[src/rtl/decode_queue_ctrl.sv]
// Fetch-to-decode instruction queue: circular FIFO with a two-state controller that
// stops accepting entries after one carrying a fetch exception, until a flush.
module decode_queue_ctrl #(
  parameter int VADDR_WIDTH      = 32,
  parameter int MAX_ILEN         = 32,
  parameter int XCPT_CAUSE_WIDTH = 32,
  parameter int DEPTH            = 4
) (
  input  logic                          clk_i,
  input  logic                          rst_i,
  input  logic                          instr_valid_i,
  output logic                          instr_ready_o,
  input  logic [VADDR_WIDTH-1:0]        instr_pc_i,
  input  logic [MAX_ILEN-1:0]           instr_content_i,
  input  logic                          xcpt_valid_i,
  input  logic [XCPT_CAUSE_WIDTH-1:0]   xcpt_cause_i,
  input  logic                          flush_i,
  output logic                          deco_valid_o,
  input  logic                          deco_ready_i,
  output logic [VADDR_WIDTH-1:0]        deco_pc_o,
  output logic [MAX_ILEN-1:0]           deco_instr_o,
  output logic                          deco_xcpt_valid_o,
  output logic [XCPT_CAUSE_WIDTH-1:0]   deco_xcpt_cause_o,
  output logic [$clog2(DEPTH):0]        count_o,
  output logic                          state_o
);

  localparam int AW = $clog2(DEPTH);
  localparam int EW = VADDR_WIDTH + MAX_ILEN + 1 + XCPT_CAUSE_WIDTH;
  localparam logic [AW:0] FULL_COUNT = (AW+1)'(DEPTH);

  typedef enum logic {
    RUN   = 1'b0,
    XHOLD = 1'b1
  } state_t;

  state_t          state_reg;
  logic [AW-1:0]   wr_ptr_reg;
  logic [AW-1:0]   rd_ptr_reg;
  logic [AW:0]     count_reg;
  logic [EW-1:0]   mem [DEPTH];

  logic            push;
  logic            pop;
  logic [EW-1:0]   wr_entry;
  logic [EW-1:0]   head_entry;

  // Flush blocks both handshakes so nothing moves in the cycle being discarded.
  assign instr_ready_o = (count_reg < FULL_COUNT) && (state_reg == RUN) && !flush_i;
  assign deco_valid_o  = (count_reg != '0) && !flush_i;

  assign push = instr_valid_i && instr_ready_o;
  assign pop  = deco_valid_o && deco_ready_i;

  assign wr_entry   = {instr_pc_i, instr_content_i, xcpt_valid_i, xcpt_cause_i};
  assign head_entry = mem[rd_ptr_reg];

  assign {deco_pc_o, deco_instr_o, deco_xcpt_valid_o, deco_xcpt_cause_o} = head_entry;
  assign count_o = count_reg;
  assign state_o = state_reg;

  // Entry storage carries no reset; validity is tracked purely by the pointers.
  always_ff @(posedge clk_i) begin
    if (push) begin
      mem[wr_ptr_reg] <= wr_entry;
    end
  end

  always_ff @(posedge clk_i) begin
    if (rst_i || flush_i) begin
      wr_ptr_reg <= '0;
      rd_ptr_reg <= '0;
      count_reg  <= '0;
      state_reg  <= RUN;
    end else begin
      if (push) begin
        wr_ptr_reg <= wr_ptr_reg + AW'(1);
      end
      if (pop) begin
        rd_ptr_reg <= rd_ptr_reg + AW'(1);
      end
      case ({push, pop})
        2'b10:   count_reg <= count_reg + (AW+1)'(1);
        2'b01:   count_reg <= count_reg - (AW+1)'(1);
        default: count_reg <= count_reg;
      endcase
      // Once a faulting entry is queued, younger fetches are wrong-path until flushed.
      case (state_reg)
        RUN:     if (push && xcpt_valid_i) state_reg <= XHOLD;
        XHOLD:   state_reg <= XHOLD;
        default: state_reg <= RUN;
      endcase
    end
  end

endmodule

[config.mk]
export PLATFORM = ihp-sg13g2
export DESIGN_NAME = decode_queue_ctrl
export DESIGN_NICKNAME = d
export VERILOG_FILES = /design/src/rtl/decode_queue_ctrl.sv
export SDC_FILE = /design/constraint.sdc
export NUM_CORES = 1
export LEC_CHECK = 0
export BUFFER_PORTS_ARGS = -buffer_cell sg13g2_buf_2
export CORE_AREA = 22 22 296 231
export DETAILED_ROUTE_END_ITERATION = 6
export DIE_AREA = 0 0 318 253
export PLACE_DENSITY = 0.81
export SLEW_MARGIN = 10
export SYNTH_ARGS = -nofsm -noshare
export SYNTH_HDL_FRONTEND = slang
export SYNTH_SLANG_ARGS = --single-unit
[constraint.sdc]
create_clock -name clk_i -period 1.9 [get_ports clk_i]
set_clock_uncertainty 0.2 [all_clocks]
set_input_delay 0.57 -clock clk_i [delete_from_list [all_inputs] [get_ports clk_i]]
set_output_delay 0.57 -clock clk_i [all_outputs]
set_load 0.1 [all_outputs]
---- Yosys cells after proc, flatten, opt, wreduce, memory -nomap -nowiden ----
Memories as Yosys holds them, arrays and structs flattened. A register that Yosys moved wholly into a read port is not among the register bits.
Index checks and enable logic that the tools add are counted.
Widths: inputs -> output; s select.
operators by class
  add/subtract/negate cells ............... 4
  order comparisons ....................... 1
  eq/ne operators ......................... 2
  mux-type cells .......................... 7
  bitwise operators ....................... 1
  reductions and logical operators ........ 10
operator list
  operator             count
  $logic_and 1x1->1    6
  $pmux 3 s2           1
  $add 2x1->2 const B  2
  $mux 2               2
  $add 3x1->3 const B  1
  $lt 3x3->1 const B   1
  $mux 1               3
  $reduce_bool 3->1    1
  $sub 3x1->3 const B  1
  $eq 2x1->1 const B   1
  $eq 2x2->1 const B   1
  $pmux 1 s2           1
  $reduce_bool 2->1    1
  $logic_not 1->1      1
  $logic_or 1x1->1     1
  $not 1->1            1
storage, ports and cells
  register bits after elaboration ......... 8
  bits in writable memories ............... 388
  bits of input ports ..................... 102
  output and inout bits ................... 103
  logic and storage cells ................. 30
  memories ................................ 1
memories
  memory  depth  width  rd ports  clocked after memory_dff  wr ports  line  RTL
  mem     4      97     1         1                         1         41    logic [EW-1:0] mem [DEPTH];

---- Logic depth before layout (Yosys ltp) ----
Gate-level depths: netlist of run 1.
  depth in word-level cells ............... 7
  gate-level depth with buffers ........... 8

---- Worst setup path before layout of run 1 ----
No wires, ideal clock.
  kind .................................... reg2out
  from .................................... register count_reg[2], in the netlist count_o[2]
  to ...................................... output port instr_ready_o
  arrival time ............................ 1.425 ns
  required time ........................... 1.130 ns
  setup slack ............................. -0.295 ns
  cell stages (with the launch flop) ...... 5
  cells stage by stage .................... dfrbpq_1 > buf_16 > or2_2 > buf_1 > nor2_1
between the ends
  word-level cells in the longest chain between the ends .. 3
ends and longest elaborated chain
  element                         line  RTL
  from (decl)                     40    logic [AW:0] count_reg;
  from (signal assigned)          83    2'b10: count_reg <= count_reg + (AW+1)'(1);
  from (signal assigned)          84    2'b01: count_reg <= count_reg - (AW+1)'(1);
  from (signal assigned)          85    default: count_reg <= count_reg;
  $lt 3x3->1                      49    assign instr_ready_o = (count_reg < FULL_COUNT) && (state_reg == RUN) && !flush_i;
  $logic_and 1x1->1 (2 in a row)  49
  to (decl)                       12    output logic instr_ready_o,
No other way between the ends.

==> run metrics, run 1 <==
outcome finished with violations; failing checks setup timing; via/cell ratio roughly 5.8; Die Area a little over 80000 sq um; VDD IR-drop max between 6000 and 7000 uV; Post-Route Utilization between 70% and 80%; R2R Path End mem[0][55]; CP required about 1.1 ns; vias in the first global route ~12000; Placer Congestion 0.537; final hold vios 0; CP Data Arrival Time approximately 1.3 ns; DRC violations left 0; Setup Slack @ Placement -0.0220 ns; Synth cell types 31; share of layout cells above drive strength 1 22.8%; DRT iter0 DRCs approximately 370; Area Overhead vs Synth 37.0%; io pins 205; cts bufs inserted slightly below 60; Tot GR Track Use 9.56%; Max Root-Sink Buffers 3; Highest Clock Rate approximately 500 MHz; Max-slew headroom 90.1%; Via Count roughly 10000; Buffers & Inverters on Critical Path 4; mapped cell area about 32000 sq um; cell at the slowest stage of the critical path mux4_1; final worst slack -0.129 ns; overall power 24.3 mW; crit path launch type flip-flop; r2r startpoint state_o; HPWL Detailed approximately 44 mm; Metal4 wire length around 440 microns; crit-path max cell delay roughly 0.3 ns; Die Y 253 microns; final net count ~1800; Tap Count 0; CTS tree done; final WL slightly below 60 mm; PortBufs a little over 200; Final Max Tran Viols 0; RSZ-0062 raised after global routing yes; synthesized instance count roughly 1000; pin count of the biggest net entering global routing 9; Core Area 56900 sq um; FF+latch count, synth around 400; CP endpoint deco_xcpt_cause_o[31]; FF-to-FF path depth 7; WS Path Type flip-flop to primary output; Overflow after GRT 0; filler cell count ~1900; Synth top area share around three fifths; Synth area leader dfrbpq_1; Min Clock Period, post-route 2.03 ns; WL Metal2 34.0 mm; Sink Count roughly 400; Final TNS setup -6.31 ns; Largest register FFs approximately 390; Clock Tree Root buf_8; Metal3 routed WL about 25 mm; R2R setup slack 0.41 ns; Top Layer Used Metal4; P per Cell Area between 500 and 600 nW/um^2; Synth area leaders dfrbpq_1 (60%), mux2_1 (21%), mux4_1 (11%), buf_8 (2.5%), buf_16 (1.5%); sequential-to-total area share from yosys stat between 60 and 70%; Routed wire per std cell 34.5 microns; DR pass1 iterations 4; Min Hold Slack 0.114 ns; Syn. warnings 1; max-fanout violation count 0; Crit. End Element primary output; Final period util 107%; initial antenna violation count 0; die width approximately 320 microns; cells along the critical path buf_8 -> buf_16 -> buf_16 -> mux4_1 -> buf_16; first-pass GRT wire length around 90 mm; Lkg Pwr roughly 1300 nW; Hold Path Class flip-flop to flip-flop; row count 55; H-tree depth 3; worst-skew pair later-pin latency around 0.34 ns; Worst-path clk slew ~0.030 ns; Largest Register mem; CP max FO 8; WP depth 5; final setup fails 90; Avg Cell Area, Syn ~32 sq um; ANT cells 0; slew at the pin closest to its max-slew limit ~0.25 ns; family with the most delay on the worst path buffers and inverters; Max Cap Viol 0; Final ANT Viol Nets 0; Initial Utilization a little under three fifths; Crit path top cell by count buf_16
[power breakdown]
| group | internal, mW | switching, mW | total (mW) |
|---|---|---|---|
| clock | 4.60 | 2.41 | 7.01 |
| combinational | 2.23 | 2.08 | 4.32 |
| sequential | 12.6 | 0.374 | 13.0 |
| total | 19.4 | 4.87 | 24.3 |
[cells in the mapped netlist (all sizes together)]
cell and instances:
mux2 389, o21ai 3, or2 3, nand2 1
xor2 1, nand3b 1, buf 69, nor2b 3
mux4 97, nand3 2, dfrbpq 398, a21oi 6
nand2b 4, inv 3, nor3 4, nor2 11
xnor2 2, nor4 3, and3 1, tiehi 1
[cell type report]
cell class / instances / area, sq um / area share (%)
sequential: 398 / 19500 / 44.1
multi-input combinational: 531 / 11200 / 25.4
timing repair buffer: 332 / 7770 / 17.6
tie: 398 / 2890 / 6.54
clock buffer: 65 / 2750 / 6.23
inverter: 3 / 16.3 / 0.0370
clock inverter: 1 / 7.26 / 0.0164
[how the worst min path moves through the flow]
stage / startpoint / endpoint / slack [ns] / depth (start not counted)
CTS: mem[0][22] / mem[0][22] / 0.12 / 1
global route: mem[2][27] / mem[2][27] / 0.12 / 1
detailed placement: mem[0][79] / mem[0][79] / 0.11 / 1
floorplan: mem[0][37] / mem[0][37] / 0.1 / 1
global placement: mem[2][46] / mem[2][46] / 0.11 / 1
finish: mem[0][22] / mem[0][22] / 0.11 / 1
[layout by cell type, fill, tap and decap left out, drive strengths merged]
master	count
tiehi	398
o21ai	3
dfrbpq	398
mux4	97
a21oi	6
nor2b	3
inv	4
nor3	4
nand2	1
nand3	2
nand3b	1
or2	3
nand2b	4
mux2	389
xor2	1
nor2	11
and3	1
buf	397
nor4	3
xnor2	2
[cell families after synthesis]
family          count (synthesis)  share of synthesized area [%]
compound gates                  9                          0.253
other cells                     1                         0.0225
buf+inv                        72                           4.71
xor+xnor                        3                          0.135
simple gates                   33                           1.03
flops                         398                           60.5
mux                           486                           33.4
[through the flow]
| stage | cells | cell area (sq um) |
|---|---|---|
| final | 1728 | 44200 |
| after global routing | 1728 | 44200 |
| after CTS | 1727 | 44100 |
| after detailed placement | 1655 | 40900 |
| after global placement | 1655 | 40900 |
| after floorplan | 1399 | 35100 |
[routing by layer]
metal	global-route usage, %	vias to the layer above
Metal4	0.0422	0
Metal2	24.3	4715
Metal1	-	5239
Metal3	14.9	81
Metal5	0	-
[repair_timing]
action | 4_1_cts | 5_1_grt
setup endpoints to repair | 98 | 98
hold buffers | 0 | 0
pin swaps | 0 | 1
resized for setup | 38 | 5
setup buffers | 6 | 1
No activity file was read; power rests on OpenSTA's default activity.
==> run 2: changes to the inputs <==
--- a/config.mk
+++ b/config.mk
@@ -8,4 +8,5 @@
 export BUFFER_PORTS_ARGS = -buffer_cell sg13g2_buf_2
 export CORE_AREA = 22 22 296 231
+export CTS_CLUSTER_DIAMETER = 100
 export DETAILED_ROUTE_END_ITERATION = 6
 export DIE_AREA = 0 0 318 253
==> constraint.sdc (replaced) <==
create_clock -name clk_i -period 1.9 [get_ports clk_i]
set_clock_uncertainty 0.2 [all_clocks]
set_input_delay 0.095 -clock clk_i [delete_from_list [all_inputs] [get_ports clk_i]]
set_output_delay 0.095 -clock clk_i [all_outputs]
set_load 0.1 [all_outputs]
==> run 2 against run 1 <==
Effect of this change:
- the flow now finishes without violations
- clock-buffer cell count did not move
- combinational power is 12% lower
- cell count grew 5.0%
- sequential power about the same
- flip-flop and latch count unchanged
- final area fell by 2.8%
- setup slack improved by 0.28 ns
- via count rose by 2.2%
- critical path depth fell by 1
- non-clock buffer count up 86
- highest routed layer unchanged
==> run metrics, run 2 (synthesized netlist as in run 1, its figures left out) <==
share of layout cells above drive strength 1 a little under a fifth; via/cell ratio approximately 5.7; final WL slightly below 60 mm; Final ANT Viol Nets 0; crit path launch type flip-flop; DRC violations left 0; WS Path Type flip-flop to primary output; die width around 320 microns; CP required 1.60 ns; final hold vios 0; FF-to-FF path depth 6; max-fanout violation count 0; VDD IR-drop max between 8000 and 9000 uV; HPWL Detailed approximately 43 mm; Lkg Pwr about 1300 nW; R2R setup slack between 0.2 and 0.3 ns; Tot GR Track Use a little under a tenth; Core Area ~57000 sq um; io pins between 200 and 250; ANT cells 0; row count 55; vias in the first global route about 12000; cells along the critical path buf_8 -> buf_2 -> mux4_1 -> buf_2; Highest Clock Rate about 570 MHz; Min Clock Period, post-route between 1.5 and 2 ns; final net count ~1900; crit-path max cell delay around 0.31 ns; Max Cap Viol 0; Largest Register mem; final setup fails 0; Routed wire per std cell about 32 microns; CP Data Arrival Time 1.46 ns; Die Area between 80000 and 90000 sq um; Worst-path clk slew ~0.030 ns; cell at the slowest stage of the critical path mux4_1; Via Count approximately 10000; r2r startpoint state_o; Overflow after GRT 0; Initial Utilization a little under three fifths; P per Cell Area around 550 nW/um^2; Max Root-Sink Buffers 3; Tap Count 0; Hold Path Class flip-flop to flip-flop; Sink Count slightly below 400; Placer Congestion between 0.5 and 0.6; Final Max Tran Viols 0; Final period util between 90 and 100%; commonest non-fill, non-tap cells in the layout tiehi (398), dfrbpq_1 (397), mux2_1 (381), buf_2 (173), buf_16 (111); cts bufs inserted just under 60; Crit. End Element primary output; Hold Crit Endpoint mem[2][93]; PortBufs between 200 and 250; overall power between 20 and 25 mW; slew at the pin closest to its max-slew limit about 0.36 ns; pin count of the biggest net entering global routing 9; Clock Tree Root buf_8; H-tree depth 3; CP max FO 8; Final TNS setup 0 ns; outcome complete, no violations; R2R Path End mem[0][19]; first-pass GRT wire length around 89 mm; Max-slew headroom 85.8%; Area Overhead vs Synth 33.1%; Hold Startpoint mem[2][93]; most common cell after layout, fill and taps aside tiehi; Crit path top cell by count buf_2; CTS tree done; RSZ-0062 raised after global routing no; DRT iter0 DRCs around 440; initial antenna violation count 0; worst-skew pair later-pin latency 0.33 ns; Die Y around 250 microns; Largest register FFs just under 400; hold path depth 1; DR pass1 iterations 4
==> run 2: worst max-delay path: cells and delay by family (launching register included) <==
kind	cells	cell delay (ns)
buffers and inverters	3	0.57
multiplexers	1	0.31
flip-flops	1	0.24
==> run 2: how the worst max path moves through the flow <==
| stage | startpoint | to | slack (ns) |
|---|---|---|---|
| finish | flip-flop | deco_pc_o[2] | 0.15 |
| global route | flip-flop | deco_pc_o[23] | 0.04 |
| CTS | flip-flop | deco_instr_o[16] | 0.01 |
| detailed placement | instr_valid_i | mem[0][52] | 0.21 |
| global placement | instr_valid_i | mem[0][65] | 0.23 |
| floorplan | count_o[2] | instr_ready_o | 0.18 |
==> run 2: stage by stage <==
stage                     setup WS [ns]  hold WS [ns]  instances  utilization, %  cell area [sq um]
after global placement            0.231         0.108       1647            67.7              38500
after CTS                       0.00996         0.111       1814            75.5              42900
after floorplan                   0.180        0.0146       1399               -              35100
final                             0.148         0.115       1814            75.5              42900
after global routing             0.0445         0.102       1814            75.5              42900
after detailed placement          0.209         0.109       1647            67.7              38500
==> run 2: layer usage <==
layer	GRT usage [%]	share of wire (%)	up-vias	wire length (microns)
Metal5	0	0	-	0
Metal4	0.0739	0.85	0	502
Metal3	14.8	43	72	25100
Metal2	23.5	56	4775	33100
Metal1	-	-	5408	-
==> run 2: where the power goes <==
part,internal [mW],switching (mW)
logic,1.81,2.01
registers,12.6,0.366
clock network,4.60,2.39
total,19.0,4.77
==> run 2: area by class of cell <==
class	instances	area, sq um
multi-input cells	531	11200
flip-flops and latches	398	19500
fillers	1986	14000
clock inverters	1	7.26
inverters	3	16.3
repair buffers	418	6540
clock buffers	65	2750
tie cells	398	2890
==> run 2: what timing repair did <==
| item | in CTS | in global routing |
|---|---|---|
| gates resized for setup | 2 | 2 |
| hold endpoints to repair | 397 | 0 |
| endpoints found under the setup margin | 11 | 45 |
| hold buffers | 101 | 0 |
| setup buffers | 0 | 0 |
==> run 3: changes to the inputs <==
RECOVER_POWER = 100   (was default)
==> run 3 against run 2 <==
Effect of this change:
- clock power about the same
- wire length up 0.37%
- global-route usage did not move
- sequential power about the same
- final area decreased by 3.8%
- die area unchanged
- combinational power is 15% lower
- fmax down 0.66%
- worst hold slack worse by 0.00053 ns
- critical path depth increased by 4
- clock-buffer cell count did not move
- highest routed layer unchanged
==> run metrics, run 3 (synthesized netlist as in run 1, its figures left out) <==
outcome complete, no violations; cells along the critical path dlygate4sd3_1 -> buf_2 -> nor2b_2 -> nand2b_2 -> nor4_2 -> buf_1 -> buf_1 -> mux2_1; Placer Congestion about 0.54; Buffers & Inverters on Critical Path 4; Max Cap Viol 0; final worst slack about 0.14 ns; Worst-path clk slew approximately 0.030 ns; Max-slew headroom between 80% and 90%; FF-to-FF path depth 6; family with the most delay on the worst path buffers and inverters; initial antenna violation count 0; most common cell after layout, fill and taps aside tiehi; via/cell ratio about 5.7; crit path launch type primary input; Area Overhead vs Synth 28.1%; Hold Path Class flip-flop to flip-flop; Final TNS setup 0 ns; HPWL Detailed around 43 mm; Die Area 80500 sq um; gr busiest metal Metal2; die width approximately 320 microns; Tap Count 0; Hold Crit Endpoint mem[0][56]; Routed wire per std cell ~33 microns; Highest Clock Rate 567 MHz; final WL 59.0 mm; Min Clock Period, post-route 1.76 ns; row count 55; R2R setup slack between 0.1 and 0.15 ns; Final Max Tran Viols 0; CTS tree done; DRC violations left 0; Largest Register mem; Metal3 GRT Util around 15%; PortBufs around 200; first-pass GRT wire length 89.5 mm; DP Area between 30000 and 40000 sq um; filler cell count roughly 2200; slew at the pin closest to its max-slew limit roughly 0.47 ns; Final period util between 90% and 100%; Crit. End Element flip-flop; WS Path Type primary input to flip-flop; CP Data Arrival Time around 1.8 ns; Global Route Metal4 Usage less than 1%; R2R Path End mem[1][19]; Crit path top cell by count buf_1; post-route cell area between 40000 and 50000 sq um; Initial Utilization a little under three fifths; share of layout cells above drive strength 1 roughly 16%; H-tree depth 3; vias in the first global route ~12000; Sink Count approximately 400; Hold Startpoint mem[0][56]; P per Cell Area between 500 and 600 nW/um^2; final net count 1911; Metal2 Use GR about a quarter; Min Hold Slack roughly 0.11 ns; placed cell count 1647; Overflow after GRT 0; Setup Slack @ Placement ~0.21 ns; crit-path max cell delay 0.35 ns; final hold vios 0; r2r startpoint count_o[2]; hold path depth 1; CP required approximately 1.9 ns; max-fanout violation count 0; pin count of the biggest net entering global routing 9; Die Y about 250 microns; final setup fails 0; Core Area between 50000 and 60000 sq um; worst-skew pair later-pin latency around 0.33 ns; commonest non-fill, non-tap cells in the layout tiehi (398), dfrbpq_1 (397), mux2_1 (381), buf_2 (158), buf_1 (105); Clock Tree Root buf_8; DRT iter0 DRCs 396; Setup crit start instr_valid_i; cell at the slowest stage of the critical path dlygate4sd3_1; Final ANT Viol Nets 0; Cell Count, Final, Fillers Out ~1800; Largest register FFs 388; ANT cells 0; DR pass1 iterations 4; io pins 205; Lkg Pwr about 1300 nW; cts bufs inserted 59; Via Count 10300; RSZ-0062 raised after global routing no; CP max FO 8; VDD IR-drop max 8460 uV; Tot GR Track Use a little under a tenth; Max Root-Sink Buffers 3
-- run 3: cell count changes in the layout (fill, tap and decap cells not counted) --
cell	before	now
buf_4	11	42
nor2_2	1	0
buf_1	72	105
buf_16	111	65
buf_8	15	12
or2_2	2	0
buf_2	173	158
or2_1	1	3
nor2_1	10	11
-- run 3: worst max-delay path by stage --
stage	end	slack, ns	cells past startpoint
floorplan	instr_ready_o	0.18	4
global placement	mem[0][65]	0.23	7
finish	mem[0][52]	0.14	8
detailed placement	mem[0][52]	0.21	7
CTS	deco_instr_o[16]	0.01	4
global route	mem[1][19]	0.03	6
-- run 3: layout make-up --
type | count | area [sq um] | area share [%]
clock buffers | 65 | 2750 | 6.66
clock inverters | 1 | 7.26 | 0.0176
inverters | 3 | 16.3 | 0.0395
multi-input cells | 531 | 11200 | 27.2
flip-flops and latches | 398 | 19500 | 47.2
tie cells | 398 | 2890 | 6.99
repair buffers | 418 | 4930 | 11.9
-- run 3: through the flow --
step / utilization [%] / power, mW
floorplan: - / 15.2
global placement: 67.7 / 16.6
detailed placement: 67.7 / 16.7
CTS: 75.5 / 23.8
global route: 72.6 / 23.8
finish: 72.6 / 23.2
-- run 3: per-layer routing --
layer	part of all wire [%]	wire length (microns)
Metal5	0	0
Metal2	56	33200
Metal3	43	25300
Metal4	0.80	469
-- run 3: repair_timing --
action | CTS | global route
setup endpoints to repair | 11 | 45
setup buffers | 0 | 0
hold endpoints to repair | 397 | 0
pin swaps | 0 | 0
resized for setup | 2 | 2
hold buffers | 101 | 0
-- run 3: where the power goes --
part	internal (mW)	switching [mW]	total, mW
Clock	4.60	2.40	7.00
Combinational	1.32	1.93	3.24
Sequential	12.6	0.366	13.0
